$ cat src/rtl/i2c_target.sv
// Single-address I2C-style target for the LC3 serial bus.
// Open-drain SDA via sda_oe; byte-parallel write and read paths.
module i2c_target #(
    parameter logic [6:0] ADDR = 7'h50
) (
    input  logic       clk,
    input  logic       rst,
    input  logic       scl_in,
    input  logic       sda_in,
    output logic       sda_oe,
    output logic [7:0] rx_data,
    output logic       rx_valid,
    input  logic [7:0] tx_data,
    output logic       tx_req,
    output logic       busy
);

    localparam logic [2:0] S_IDLE  = 3'd0;
    localparam logic [2:0] S_ADDR  = 3'd1;
    localparam logic [2:0] S_AACK  = 3'd2;
    localparam logic [2:0] S_WR    = 3'd3;
    localparam logic [2:0] S_WACK  = 3'd4;
    localparam logic [2:0] S_RD    = 3'd5;
    localparam logic [2:0] S_RACK  = 3'd6;
    localparam logic [2:0] S_WSTOP = 3'd7;

    // [0],[1] synchronizer, [2] edge-detect delay; all idle-high
    logic [2:0] scl_q, sda_q;
    logic       start_q, stop_q, rise_q, fall_q;

    logic [2:0] state_q, state_d;
    logic [3:0] cnt_q, cnt_d;
    logic [7:0] sh_q, sh_d;
    logic [7:0] rx_data_q, rx_data_d;
    logic       oe_q, oe_d;
    logic       busy_q, busy_d;
    logic       rw_q, rw_d;
    logic       rx_valid_q, rx_valid_d;
    logic       sda_b;

    assign sda_b = sda_q[2];

    always_ff @(posedge clk) begin
        if (rst) begin
            scl_q   <= 3'b111;
            sda_q   <= 3'b111;
            start_q <= 1'b0;
            stop_q  <= 1'b0;
            rise_q  <= 1'b0;
            fall_q  <= 1'b0;
        end else begin
            scl_q   <= {scl_q[1:0], scl_in};
            sda_q   <= {sda_q[1:0], sda_in};
            start_q <= scl_q[1] & scl_q[2] & sda_q[2] & ~sda_q[1];
            stop_q  <= scl_q[1] & scl_q[2] & ~sda_q[2] & sda_q[1];
            rise_q  <= scl_q[1] & ~scl_q[2];
            fall_q  <= ~scl_q[1] & scl_q[2];
        end
    end

    always_comb begin
        state_d    = state_q;
        cnt_d      = cnt_q;
        sh_d       = sh_q;
        rx_data_d  = rx_data_q;
        oe_d       = oe_q;
        busy_d     = busy_q;
        rw_d       = rw_q;
        rx_valid_d = 1'b0;
        tx_req     = 1'b0;
        if (stop_q) begin
            state_d = S_IDLE;
            oe_d    = 1'b0;
            busy_d  = 1'b0;
            cnt_d   = 4'd0;
        end else if (start_q) begin
            state_d = S_ADDR;
            oe_d    = 1'b0;
            busy_d  = 1'b0;
            cnt_d   = 4'd0;
        end else begin
            case (state_q)
                S_ADDR: begin
                    if (rise_q) begin
                        sh_d  = {sh_q[6:0], sda_b};
                        cnt_d = cnt_q + 4'd1;
                    end else if (fall_q && cnt_q == 4'd8) begin
                        cnt_d = 4'd0;
                        if (sh_q[7:1] == ADDR) begin
                            oe_d    = 1'b1;
                            busy_d  = 1'b1;
                            rw_d    = sh_q[0];
                            state_d = S_AACK;
                        end else begin
                            state_d = S_WSTOP;
                        end
                    end
                end
                S_AACK: begin
                    if (fall_q) begin
                        oe_d  = 1'b0;
                        cnt_d = 4'd0;
                        if (rw_q) begin
                            tx_req  = 1'b1;
                            sh_d    = tx_data;
                            oe_d    = ~tx_data[7];
                            state_d = S_RD;
                        end else begin
                            state_d = S_WR;
                        end
                    end
                end
                S_WR: begin
                    if (rise_q) begin
                        sh_d  = {sh_q[6:0], sda_b};
                        cnt_d = cnt_q + 4'd1;
                    end else if (fall_q && cnt_q == 4'd8) begin
                        rx_data_d  = sh_q;
                        rx_valid_d = 1'b1;
                        oe_d       = 1'b1;
                        state_d    = S_WACK;
                    end
                end
                S_WACK: begin
                    if (fall_q) begin
                        oe_d    = 1'b0;
                        cnt_d   = 4'd0;
                        state_d = S_WR;
                    end
                end
                S_RD: begin
                    if (rise_q) begin
                        cnt_d = cnt_q + 4'd1;
                    end else if (fall_q) begin
                        if (cnt_q == 4'd8) begin
                            oe_d    = 1'b0;
                            state_d = S_RACK;
                        end else begin
                            sh_d = {sh_q[6:0], 1'b0};
                            oe_d = ~sh_q[6];
                        end
                    end
                end
                S_RACK: begin
                    // a fall here always follows an ACK sampled on the rise
                    if (rise_q && sda_b) begin
                        busy_d  = 1'b0;
                        state_d = S_WSTOP;
                    end else if (fall_q) begin
                        tx_req  = 1'b1;
                        sh_d    = tx_data;
                        oe_d    = ~tx_data[7];
                        cnt_d   = 4'd0;
                        state_d = S_RD;
                    end
                end
                S_IDLE, S_WSTOP: ;
                default: state_d = S_IDLE;
            endcase
        end
    end

    always_ff @(posedge clk) begin
        if (rst) begin
            state_q    <= S_IDLE;
            cnt_q      <= 4'd0;
            sh_q       <= 8'h00;
            rx_data_q  <= 8'h00;
            oe_q       <= 1'b0;
            busy_q     <= 1'b0;
            rw_q       <= 1'b0;
            rx_valid_q <= 1'b0;
        end else begin
            state_q    <= state_d;
            cnt_q      <= cnt_d;
            sh_q       <= sh_d;
            rx_data_q  <= rx_data_d;
            oe_q       <= oe_d;
            busy_q     <= busy_d;
            rw_q       <= rw_d;
            rx_valid_q <= rx_valid_d;
        end
    end

    assign sda_oe   = oe_q;
    assign rx_data  = rx_data_q;
    assign rx_valid = rx_valid_q;
    assign busy     = busy_q;

endmodule

$ cat config.mk
export PLATFORM = asap7
export DESIGN_NAME = i2c_target
export DESIGN_NICKNAME = d
export VERILOG_FILES = /design/src/rtl/i2c_target.sv
export SDC_FILE = /design/constraint.sdc
export NUM_CORES = 1
export LEC_CHECK = 0
export ABC_AREA = 1
export BUFFER_PORTS_ARGS = -buffer_cell BUFx4_ASAP7_75t_R
export CELL_PAD_IN_SITES_DETAIL_PLACEMENT = 1
export CELL_PAD_IN_SITES_GLOBAL_PLACEMENT = 1
export CORE_ASPECT_RATIO = 0.8
export CORE_MARGIN = 1
export CORE_UTILIZATION = 44
export CORNER = TC
export CTS_BUF_LIST = BUFx2_ASAP7_75t_R BUFx4_ASAP7_75t_R BUFx8_ASAP7_75t_R
export CTS_CLUSTER_SIZE = 16
export DETAILED_ROUTE_END_ITERATION = 6
export MAX_ROUTING_LAYER = M5
export PLACE_DENSITY = 0.88
export SLEW_MARGIN = 5
export SYNTH_ARGS = -nofsm -noshare
export SYNTH_HDL_FRONTEND = slang
export SYNTH_SLANG_ARGS = --single-unit
$ cat constraint.sdc
# times in ps, capacitances in fF
create_clock -name clk -period 280 [get_ports clk]
set_clock_uncertainty 20 [all_clocks]
set_input_delay 28 -clock clk [delete_from_list [all_inputs] [get_ports clk]]
set_output_delay 28 -clock clk [all_outputs]
set_load 1 [all_outputs]
**Word-level counts from Yosys, hierarchy flattened**

Index checks and enable logic that the tools add are counted.
W data, S select, Z words.

- Flip-flop bits (word level): 37
- Logic and storage cells: 145

- $add $sub $neg: 1
- Bitwise operators: 17
- Equal/unequal tests: 37
- Reduce and logical (&&, ||, !) cells: 21
- Mux-type cells: 54

Operators with widths:

| kind | number |
|---|---|
| $mux W8 | 8 |
| $mux W3 | 13 |
| $ne A3 B3 Y1 const B | 11 |
| $reduce_and A11 Y1 | 3 |
| $pmux W8 S4 | 1 |
| $ne A2 B2 Y1 const B | 15 |
| $mux W1 | 22 |
| $mux W4 | 5 |
| $pmux W3 S6 | 1 |
| $pmux W4 S4 | 1 |
| $reduce_and A12 Y1 | 1 |
| $not A1 Y1 | 10 |
| $reduce_and A5 Y1 | 2 |
| $eq A3 B3 Y1 const B | 3 |
| $reduce_bool A4 Y1 | 2 |
| $reduce_or A2 Y1 | 4 |
| $and A1 B1 Y1 | 7 |
| $eq A7 B7 Y1 const B | 1 |
| $reduce_bool A7 Y1 | 1 |
| $eq A3 B2 Y1 const B | 2 |
| $pmux W1 S6 | 1 |
| $reduce_and A6 Y1 | 1 |
| $reduce_bool A6 Y1 | 1 |
| $reduce_or A5 Y1 | 1 |
| other kinds (10) | 13 |

**Logic depth before layout (Yosys ltp)**

Gate-level depths: netlist (run 1).

- Depth in word-level cells: 6
- Mapped depth: 10
- Mapped depth without buffers: 9

**Worst setup path before layout (run 1)**

OpenSTA, ideal clock, no wires.

- Path type: reg-to-reg
- From: reg state_q[1]
- To: reg state_q[2]
- Data arrival time: 231.9 ps
- Path slack: 7.7 ps
- Cell stages (with the launch flop): 8
- Buffers on the path: 1
- Data required time: 239.6 ps
- Path through: DFFHQNx1 BUFx12f OAI21x1 NOR2x2 AOI21x1 NAND3x1 AND2x2 NOR2x2

- Longest elaborated chain between the ends: 3
- Elaborated cells between the ends (all ways): 19

RTL lines:

| what | line | source |
|---|---|---|
| start, declared | 31 | `logic [2:0] state_q, state_d;` |
| start signal, assigned | 174 | `state_q <= state_d;` |
| $eq A3 B3 Y1 (tied with other cells) | 82 | `case (state_q)` |
| $reduce_bool A6 Y1 (no source line) (tied with other cells) | n/a |  |
| $reduce_and A11 Y1 (no source line) | n/a |  |

Several ways; a longest one is shown, not always the timed one.
A chain may end at the register's enable or synchronous reset.

**Worst setup path after layout (run 1)**

- From: reg state_q[0]
- To: out tx_req

- Longest elaborated chain between the ends: 4
- Elaborated cells between the ends (all ways): 5

RTL lines:

| what | line | source |
|---|---|---|
| $eq A3 B3 Y1 or $eq A3 B2 Y1 (tied branches) | 82 |  |
| $pmux W1 S2 * | 82 |  |
| $mux W1 * | 76 | `end else if (start_q) begin` |
| $mux W1 * | 71 | `if (stop_q) begin` |
| end, declared | 14 | `output logic tx_req,` |

Every way passes the cells marked *; elsewhere a longest branch is shown, timed or not.

==> summary.md, run 1 <==
| Metric | Value |
|---|---|
| Post-synth top cells | INVx1, DFFHQNx1, NAND2x1 |
| Total gr overflow | 0 |
| Failing checks | setup timing |
| PortBufs | 23 |
| Synth area leader | DFFHQNx1 |
| RSZ-0062 raised after global routing | yes |
| WP buf/inv | 4 |
| Diode count | 0 |
| Std-Cell Rows | 28 |
| Critical-path cell list | BUFx6f -> INVx8 -> NOR2x2 -> BUFx6f -> AND3x4 -> OA211x2 -> BUFx6f |
| Residual DRC count | 0 |
| NetSw | 0.268 mW |
| Hold_sp | tx_data[0] |
| Wire per inst | 1.89 µm |
| Count leader, synth | INVx1 |
| Final Setup Violations | 17 |
| Max Clk Rate | 3310 MHz |
| Max VDD drop | 3.75 mV |
| Post-layout min period | 302 ps |
| # IOs | 24 |
| M3 wire length | 385 µm |
| DIE HEIGHT | 9.86 µm |
| Slew @ Worst Pin | 65.6 ps |
| Synth top area cells | DFFHQNx1, AOI21x1, NAND2x1, OA21x2, NOR2x1 |
| Die ar. | 117 µm² |
| Slew Limit Fails | 0 |
| H-tree depth | 2 |
| Routed vias | 2502 |
| Global-route wire length before repair | 1200 µm |
| CTS Buf Count | 5 |
| Mapped Area | 34.0 µm² |
| Area Overhead vs Synth | 27.3% |
| Critical path's largest stage delay | 59 ps |
| Startpoint Class | flop |
| Hold WC Path Type | in -> reg |
| Ys flop type | DFFHQNx1 |
| #FFs+latches synth | 37 |
| Sequential area share after synthesis | 0.318 |
| Status | finished with violations |
| Worst path top cell family by delay | buffers and inverters |
| CP Data Arrival Time | 254 ps |
| Crit-path most repeated cell | BUFx6f |
| Fin nets | 361 |
| Relative slew slack | 0.795 |
| Syn_area_per_cell | 0.124 µm² |
| Setup Total Neg Slack | -164 ps |
| HPWL Detailed | 547 µm |
| Sw Share | 0.426 |
| Post-Syn Instances | 273 |
| Drt first-iter violations | 34 |
| Hold Vio Cnt, Final | 0 |
| Clock latency on the worst-skew pair | 56 ps |
| Clock root buffer | BUFx2 |
| Worst endpoint required time | 232 ps |
| DRT Pass-1 Iters | 3 |
| Die W | 11.8 µm |
| M2 wire length | 314 µm |
| DRT Wirelength | 768 µm |
| Initial Util | 0.460 |
| Clk pwr share | 0.145 |
| Part of the power in registers | 0.305 |
| Global placer's final weighted congestion | 0.637 |
| Vias in the first global route | 2505 |
| Max-Cap Viols | 0 |
| Routed vias/inst | 6.16 |
| Final worst slack | -22.4 ps |
| Sink Count | 37 |
| CP max-delay cell | DFFHQNx1 |
| CTS tree | done |
| Leakage | 43.7 nW |
| Core Util, Final | 0.585 |
| Synth unique cells | 30 |
| Routed Antenna Nets | 0 |
| CP Max Fanout | 4 |
| CP Capture Type | output port |
| WS Path Type | reg -> out |
| Total global routing track utilization | 0.107 |
| Power Dens Cells | 14600 nW/µm² |
| Final period util | 1.08 |
| Clock slew at the register clock pins of the worst setup and hold paths | 37 ps |
| Filler cell count | 548 |
| CTS max path bufs | 2 |
| Synth top area share | 0.318 |
| Core Box Area | 73.9 µm² |
| RR Startpoint | state_q[0] |
| WL M4 | 47 µm |
| Post-synth ARST share | 0 |
| CP startpoint | state_q[0] |
| Fraction of layout cells with a size suffix above 1 | 0.423 |
| Largest net degree at the start of global routing | 17 |
| Yosys Warn Count | 1 |
| Max layer used | M5 |
| Comb pwr share | 0.551 |
| Pint | 0.361 mW |
| Mapped Nets | 285 |
flip-flops by register name, indices dropped and copies added (netlist names), 3 cells and up:
register / flops
rx_data: 8
sda_q: 3
scl_q: 3
sh_q: 8
cnt_q: 4
state_q: 3
per-layer routing:
| metal | vias to the layer above | GRT usage |
|---|---|---|
| M5 | 0 | 0.0246 |
| M2 | 1361 | 0.189 |
| M1 | 1030 | - |
| M4 | 21 | 0.0213 |
| M3 | 90 | 0.164 |
| M6 | 0 | - |
| M7 | - | - |
worst min-delay path: cells and delay by family:
family,cells,cell delay (ps)
compound gates,2,31
buf+inv,1,22
simple gates,1,16
power by group through the flow:
stage               registers [mW]  clock network, mW  logic, mW
floorplan                    0.199                  0      0.247
global placement             0.199                  0      0.291
detailed placement           0.199                  0      0.294
CTS                          0.192             0.0922      0.318
global route                 0.192             0.0983      0.358
finish                       0.192             0.0910      0.346
cells in the final DEF (no fill, tap or decap), types with 2 or more instances in the layout:
cell / Yosys / final
AND2x2: 6 / 6
AND3x1: 8 / 7
AND5x1: 2 / 2
AO21x1: 10 / 10
AOI21x1: 26 / 26
BUFx2: 4 / 15
BUFx3: 0 / 33
BUFx4: 0 / 22
BUFx4f: 0 / 3
BUFx6f: 2 / 9
DFFHQNx1: 37 / 37
INVx1: 38 / 37
INVx2: 3 / 3
INVx3: 0 / 2
INVx4: 2 / 3
INVx8: 2 / 2
NAND2x1: 28 / 26
NAND2x2: 4 / 6
NAND3x1: 14 / 14
NOR2x1: 27 / 23
NOR2x2: 5 / 9
OA21x2: 24 / 24
OAI21x1: 16 / 16
OR2x2: 2 / 2
XOR2x2: 2 / 2
cell families after synthesis:
| group | Yosys count | share of synthesized area |
|---|---|---|
| AOI/OAI and AO/OA | 78 | 0.249 |
| xor gates and xnor gates | 2 | 0.00945 |
| buffers and inverters | 54 | 0.103 |
| DFF | 37 | 0.318 |
| and+or+nand+nor | 102 | 0.320 |
layout make-up:
class | instances | area, µm² | area share
clock inverters | 2 | 0.160 | 0.00371
inverters | 46 | 2.43 | 0.0563
multi-input cells | 182 | 20.1 | 0.466
flip-flops and latches | 37 | 10.8 | 0.250
clock buffers | 6 | 0.539 | 0.0125
repair buffers | 77 | 7.52 | 0.174
well taps | 56 | 1.63 | 0.0378
stage by stage:
step	power (mW)	cell area (µm²)	setup slack [ps]	std cells	hold WS, ps
global placement	0.490	39.2	8.42	368	26.4
finish	0.629	43.2	-22.4	406	3.82
floorplan	0.446	34.0	7.73	273	18.1
CTS	0.602	41.8	-22.3	393	1.51
detailed placement	0.493	39.2	5.77	368	27.0
global route	0.649	43.2	-31.1	406	-1.30
path summary, 6_finish.rpt:
kind	end	cells after the start	slack [ps]
setup / recovery	tx_req	7	-22
hold / removal	sh_q[0]	4	4
setup reg to reg	state_q[2]	10	-13
hold reg to reg	scl_q[1]	1	26
repair_timing:
item,CTS,global route
hold buffers,8,2
hold endpoints to repair,10,2
setup buffers,9,10
gates resized for setup,13,8
endpoints found under the setup margin,1,26
pin swaps,8,14
cloned,0,1
(Power assumes the default switching activity.)
==> run 2, diff against run 1 <==
==> constraint.sdc (replaced) <==
# times in ps, capacitances in fF
create_clock -name clk -period 280 [get_ports clk]
set_clock_uncertainty 20 [all_clocks]
set_input_delay 14 -clock clk [delete_from_list [all_inputs] [get_ports clk]]
set_output_delay 14 -clock clk [all_outputs]
set_load 1 [all_outputs]
==> run 2 against run 1 <==
Worst setup slack better by 14 ps. Largest cell class unchanged. Hold slack better by 2.6 ps. First-iteration DRC count is 32% lower. The flow still finishes with violations (setup timing). Critical endpoint is now cnt_q[2]. Sequential power hardly changed. Non-clock buffer count is 2 higher. Critical path depth is 4 higher. Highest routed layer unchanged.
==> summary.md, run 2 (synthesis results as in run 1) <==
| Metric | Value |
|---|---|
| Status | finished with violations |
| Failing checks | setup timing |
| RSZ-0062 raised after global routing | yes |
| Worst endpoint required time | 300 ps (+68 ps) |
| Filler cell count | 534 (-2.6%) |
| Final period util | 1.03 (-0.0518) |
| M3 wire length | 434 µm (+13%) |
| Setup Total Neg Slack | -92.7 ps (+71.4 ps) |
| Max Clk Rate | 3470 MHz (+5.0%) |
| Residual DRC count | 0 (unchanged) |
| Most common cell after layout, fill and taps aside | DFFHQNx1 |
| Total global routing track utilization | 0.113 (+0.00597) |
| Hold Worst Slack | 6.40 ps (+2.58 ps) |
| Die W | 11.8 µm (unchanged) |
| Clock latency on the worst-skew pair | 55 ps (about the same) |
| Design Area, Final | 43.6 µm² (+0.91%) |
| Final Setup Violations | 16 (-1) |
| Hold WC Path Type | in -> reg |
| DRT Wirelength | 834 µm (+8.6%) |
| Vias in the first global route | 2538 (+1.3%) |
| Fin nets | 363 (+0.55%) |
| CTS tree | done |
| Post-layout min period | 288 ps (-14.5 ps) |
| Multi-input gate area | 20.1 µm² (unchanged) |
| Power Dens Cells | 14500 nW/µm² (-0.70%) |
| Routed Antenna Nets | 0 (unchanged) |
| DIE HEIGHT | 9.86 µm (unchanged) |
| H-tree depth | 2 (unchanged) |
| Global-route wire length before repair | 1270 µm (+5.8%) |
| Clock root buffer | BUFx2 |
| CTS max path bufs | 2 (unchanged) |
| Area Overhead vs Synth | 28.4% |
| Max-Cap Viols | 0 (unchanged) |
| Fraction of layout cells with a size suffix above 1 | 0.429 (+0.00612) |
| CTS Buf Count | 5 (unchanged) |
| FF/Latch Area | 10.8 µm² (unchanged) |
| Commonest non-fill, non-tap cells in the layout | DFFHQNx1, INVx1, NAND2x1, AOI21x1, BUFx3 |
| CP max-delay cell | DFFHQNx1 |
| Routed vias | 2631 (+5.2%) |
| Sink Count | 37 (unchanged) |
| DP Worst Slack | 0.542 ps (-5.22 ps) |
| Std-Cell Rows | 28 (unchanged) |
| Core Box Area | 73.9 µm² (unchanged) |
| R2R Setup Slk | -8 ps (+5 ps) |
| Wire per inst | 2.04 µm (+8.1%) |
| HPWL Detailed | 551 µm (+0.80%) |
| Slew @ Worst Pin | 75.6 ps (+10.1 ps) |
| WL M4 | 65 µm (+38%) |
| Initial Util | 0.460 (unchanged) |
| Critical-path cell list | BUFx3 -> INVx4 -> BUFx6f -> NOR2x2 -> NAND2x2 -> INVx2 -> NAND2x1 -> AOI21x1 -> BUFx3 -> OAI21x1 -> AOI21x1 |
| Critical path's largest stage delay | 61 ps (+2 ps) |
| CP Max Fanout | 4 (unchanged) |
| Hold Vio Cnt, Final | 0 (unchanged) |
| Max VDD drop | 4.07 mV (+8.3%) |
| Relative slew slack | 0.764 (-0.0315) |
| Routed vias/inst | 6.45 (+4.6%) |
| Total gr overflow | 0 (unchanged) |
| Final worst slack | -7.91 ps (+14.5 ps) |
| Startpoint Class | flop |
| # IOs | 24 (unchanged) |
| Placed Cells | 367 (-0.27%) |
| Slew Limit Fails | 0 (unchanged) |
| Placed cell area | 39.1 µm² (-0.22%) |
| Global placer's final weighted congestion | 0.643 (+0.83%) |
| CP Capture Type | flop |
| Die ar. | 117 µm² (unchanged) |
| Clock slew at the register clock pins of the worst setup and hold paths | 35 ps (-2 ps) |
| Largest net degree at the start of global routing | 17 (unchanged) |
| Leakage | 44.4 nW (+1.7%) |
| WS Path Type | reg -> reg |
| Drt first-iter violations | 23 (-32%) |
| DRT Pass-1 Iters | 2 (-1) |
| Finished Layout Cells | 408 (+0.49%) |
| PortBufs | 23 (unchanged) |
| M2 wire length | 318 µm (+1.3%) |
| Diode count | 0 (unchanged) |
| CP Data Arrival Time | 308 ps (+54 ps) |
-- run 2: cell types whose count changed in the layout (fill, tap and decap cells not counted), sizes merged --
cell,delta
BUF,+2
-- run 2: layout make-up --
cell class              instances  area share
repair buffers                 79       0.180
clock inverters                 2     0.00368
inverters                      46      0.0572
multi-input cells             182       0.462
well taps                      56      0.0374
flip-flops and latches         37       0.247
clock buffers                   6      0.0124
-- run 2: routing by layer --
metal,GRT usage,vias up,part of all wire
M1,-,1034,-
M2,0.199,1466,0.38
M3,0.177,113,0.52
M4,0.0266,18,0.078
M5,0.0164,0,0.018
M6,-,0,0
M7,-,-,0
-- run 2: critical path: cells and delay by family (launching register included) --
family          cells  cell delay (ps)
buf+inv             5               97
flops               1               61
compound gates      3               48
simple gates        3               44
-- run 2: path summary, 6_finish.rpt --
path | start | endpoint | cells after the start
max | state_q[2] | cnt_q[2] | 11
min | rst | state_q[0] | 6
max reg2reg | state_q[2] | cnt_q[2] | 11
min reg2reg | scl_q[0] | scl_q[1] | 1
-- run 2: through the flow --
step,util,power [mW]
final,0.590,0.630
after global routing,0.590,0.646
after CTS,0.577,0.604
after detailed placement,0.530,0.493
after global placement,0.530,0.489
after floorplan,-,0.446
-- run 2: timing repair --
action,in CTS,in global routing
pin swaps,5,22
setup buffers,9,6
hold endpoints to repair,12,0
gates cloned,0,1
hold buffers,17,0
gates resized for setup,14,8
endpoints found under the setup margin,2,26
-- run 2: where the power goes --
group          total, mW  switching, mW  internal (mW)
sequential         0.192         0.0112          0.181
clock             0.0903         0.0569         0.0333
combinational      0.348          0.204          0.144
total              0.630          0.272          0.358
==> run 3, diff against run 2 <==
--- a/config.mk
+++ b/config.mk
@@ -18,6 +18,7 @@
 export DETAILED_ROUTE_END_ITERATION = 6
 export MAX_ROUTING_LAYER = M5
 export PLACE_DENSITY = 0.88
+export REMOVE_ABC_BUFFERS = 1
 export SLEW_MARGIN = 5
 export SYNTH_ARGS = -nofsm -noshare
 export SYNTH_HDL_FRONTEND = slang
==> constraint.sdc (replaced) <==
# times in ps, capacitances in fF
create_clock -name clk -period 280 [get_ports clk]
set_clock_uncertainty 20 [all_clocks]
set_input_delay 56 -clock clk [delete_from_list [all_inputs] [get_ports clk]]
set_output_delay 56 -clock clk [all_outputs]
set_load 1 [all_outputs]
==> run 3 against run 2 <==
The flow still finishes with violations (setup timing). Clock power is 15% lower. Sequential share of layout area is 0.88 points higher. Die area stayed put. Core utilization is 2.0 points lower. Global-route usage is 1.1 points lower. First-iteration DRC count is 100% higher. Fmax is 8.8% lower. Sequential cell count stayed put. Largest power group unchanged. Count of clock-buffer cells in the layout stayed put.
==> summary.md, run 3 (synthesis results as in run 1) <==
| Metric | Value |
|---|---|
| Status | finished with violations |
| Failing checks | setup timing |
| Total power | 0.603 mW (-4.4%) |
| FF/Latch Area | 10.8 µm² (unchanged) |
| Max Clk Rate | 3170 MHz (-8.8%) |
| Global placer's final weighted congestion | 0.657 (+2.3%) |
| Clock latency on the worst-skew pair | 55 ps (about the same) |
| CP Data Arrival Time | 240 ps (-69 ps) |
| Diode count | 0 (unchanged) |
| Final period util | 1.13 (+0.0991) |
| Total global routing track utilization | 0.101 (-0.0113) |
| CTS tree | done |
| DP Worst Slack | -0.648 ps (-1.19 ps) |
| Drt first-iter violations | 46 (+100%) |
| Hold WC Path Type | in -> reg |
| Slew @ Worst Pin | 76.9 ps (+1.24 ps) |
| Hold Vio Cnt, Final | 0 (unchanged) |
| Multi-input gate area | 20.2 µm² (+0.14%) |
| Largest net degree at the start of global routing | 16 (-1) |
| CP Capture Type | output port |
| Commonest non-fill, non-tap cells in the layout | INVx1, DFFHQNx1, BUFx3 |
| HPWL Detailed | 548 µm (-0.64%) |
| Clock slew at the register clock pins of the worst setup and hold paths | 36 ps (about the same) |
| Fin nets | 351 (-3.3%) |
| Total gr overflow | 0 (unchanged) |
| Final Setup Violations | 16 (unchanged) |
| Std-Cell Rows | 28 (unchanged) |
| Hold Worst Slack | 8.06 ps (+1.66 ps) |
| Wire per inst | 1.92 µm (-6.1%) |
| CTS Buf Count | 5 (unchanged) |
| Global-route wire length before repair | 1150 µm (-9.5%) |
| Fraction of layout cells with a size suffix above 1 | 0.403 (-0.0260) |
| Hold buffers post-CTS | 0 (-17) |
| Area Overhead vs Synth | 24.0% |
| Vias in the first global route | 2362 (-6.9%) |
| Final worst slack | -35.7 ps (-27.8 ps) |
| Slew Limit Fails | 0 (unchanged) |
| Leakage | 42.2 nW (-5.0%) |
| Initial Util | 0.460 (unchanged) |
| Clock root buffer | BUFx2 |
| Worst endpoint required time | 204 ps (-96 ps) |
| # IOs | 24 (unchanged) |
| CTS max path bufs | 2 (unchanged) |
| Relative slew slack | 0.760 (-0.00388) |
| Placed cell area | 39.5 µm² (+0.89%) |
| R2R Setup Slk | -26 ps (-18 ps) |
| Die ar. | 117 µm² (unchanged) |
| PortBufs | 23 (unchanged) |
| Post-layout min period | 316 ps (+27.8 ps) |
| Max-Cap Viols | 0 (unchanged) |
| Core Box Area | 73.9 µm² (unchanged) |
| Routed vias/inst | 6.27 (-2.8%) |
| RSZ-0062 raised after global routing | yes |
| Max VDD drop | 3.41 mV (-16%) |
| Residual DRC count | 0 (unchanged) |
| Routed vias | 2483 (-5.6%) |
| DRT Wirelength | 760 µm (-8.9%) |
| Placed Cells | 371 (+1.1%) |
| Startpoint Class | flop |
| Filler cell count | 542 (+1.5%) |
| Sink Count | 37 (unchanged) |
| Design Area, Final | 42.1 µm² (-3.4%) |
| Die W | 11.8 µm (unchanged) |
| CP Max Fanout | 4 (unchanged) |
| H-tree depth | 2 (unchanged) |
| DRT Pass-1 Iters | 3 (+1) |
| Routed Antenna Nets | 0 (unchanged) |
| DIE HEIGHT | 9.86 µm (unchanged) |
| Power Dens Cells | 14300 nW/µm² (-0.98%) |
| Finished Layout Cells | 396 (-2.9%) |
| WS Path Type | reg -> out |
## run 3: repair_timing
| action | 4_1_cts | 5_1_grt |
|---|---|---|
| setup buffers | 5 | 11 |
| pin swaps | 9 | 29 |
| setup endpoints to repair | 3 | 25 |
| cloned | 0 | 1 |
| gates resized for setup | 5 | 10 |
## run 3: area by class of cell
| class | count | area share |
|---|---|---|
| clock buffer | 6 | 0.0104 |
| clock inverter | 2 | 0.00277 |
| inverter | 46 | 0.0578 |
| multi-input combinational | 183 | 0.479 |
| sequential | 37 | 0.256 |
| tap | 56 | 0.0388 |
| timing repair buffer | 66 | 0.155 |
## run 3: worst paths after layout
| check | startpoint | endpoint | cells past startpoint |
|---|---|---|---|
| worst max-delay path | state_q[0] | tx_req | 7 |
| worst min-delay path | scl_in | scl_q[0] | 2 |
| worst max register to register | state_q[1] | sh_q[1] | 9 |
| worst min register to register | scl_q[0] | scl_q[1] | 1 |
## run 3: through the flow
| stage | TNS, ps | util |
|---|---|---|
| final | -287 | 0.570 |
| after global routing | -409 | 0.570 |
| after CTS | -201 | 0.550 |
| after detailed placement | -0.648 | 0.534 |
| after global placement | 0 | 0.534 |
| after floorplan | -905 | - |
## run 3: layer usage
| layer | wire, µm | GRT usage | part of all wire |
|---|---|---|---|
| M7 | 0 | - | 0 |
| M2 | 307 | 0.189 | 0.40 |
| M3 | 377 | 0.149 | 0.50 |
| M4 | 55 | 0.0203 | 0.072 |
| M5 | 19 | 0.0225 | 0.025 |
| M6 | 0 | - | 0 |
## run 3: where the power goes
part	switching (mW)	internal, mW	total, mW
Sequential	0.0130	0.181	0.194
Clock	0.0535	0.0235	0.0770
Combinational	0.196	0.136	0.332
Total	0.263	0.340	0.603
## run 3: worst max-delay path, stage by stage, from the launching register on
cell	delay, ps
DFFHQNx1	59
BUFx6f	24
INVx8	8
NOR2x2	12
NAND2x1	18
INVx1	10
OA211x2	37
BUFx6f	18
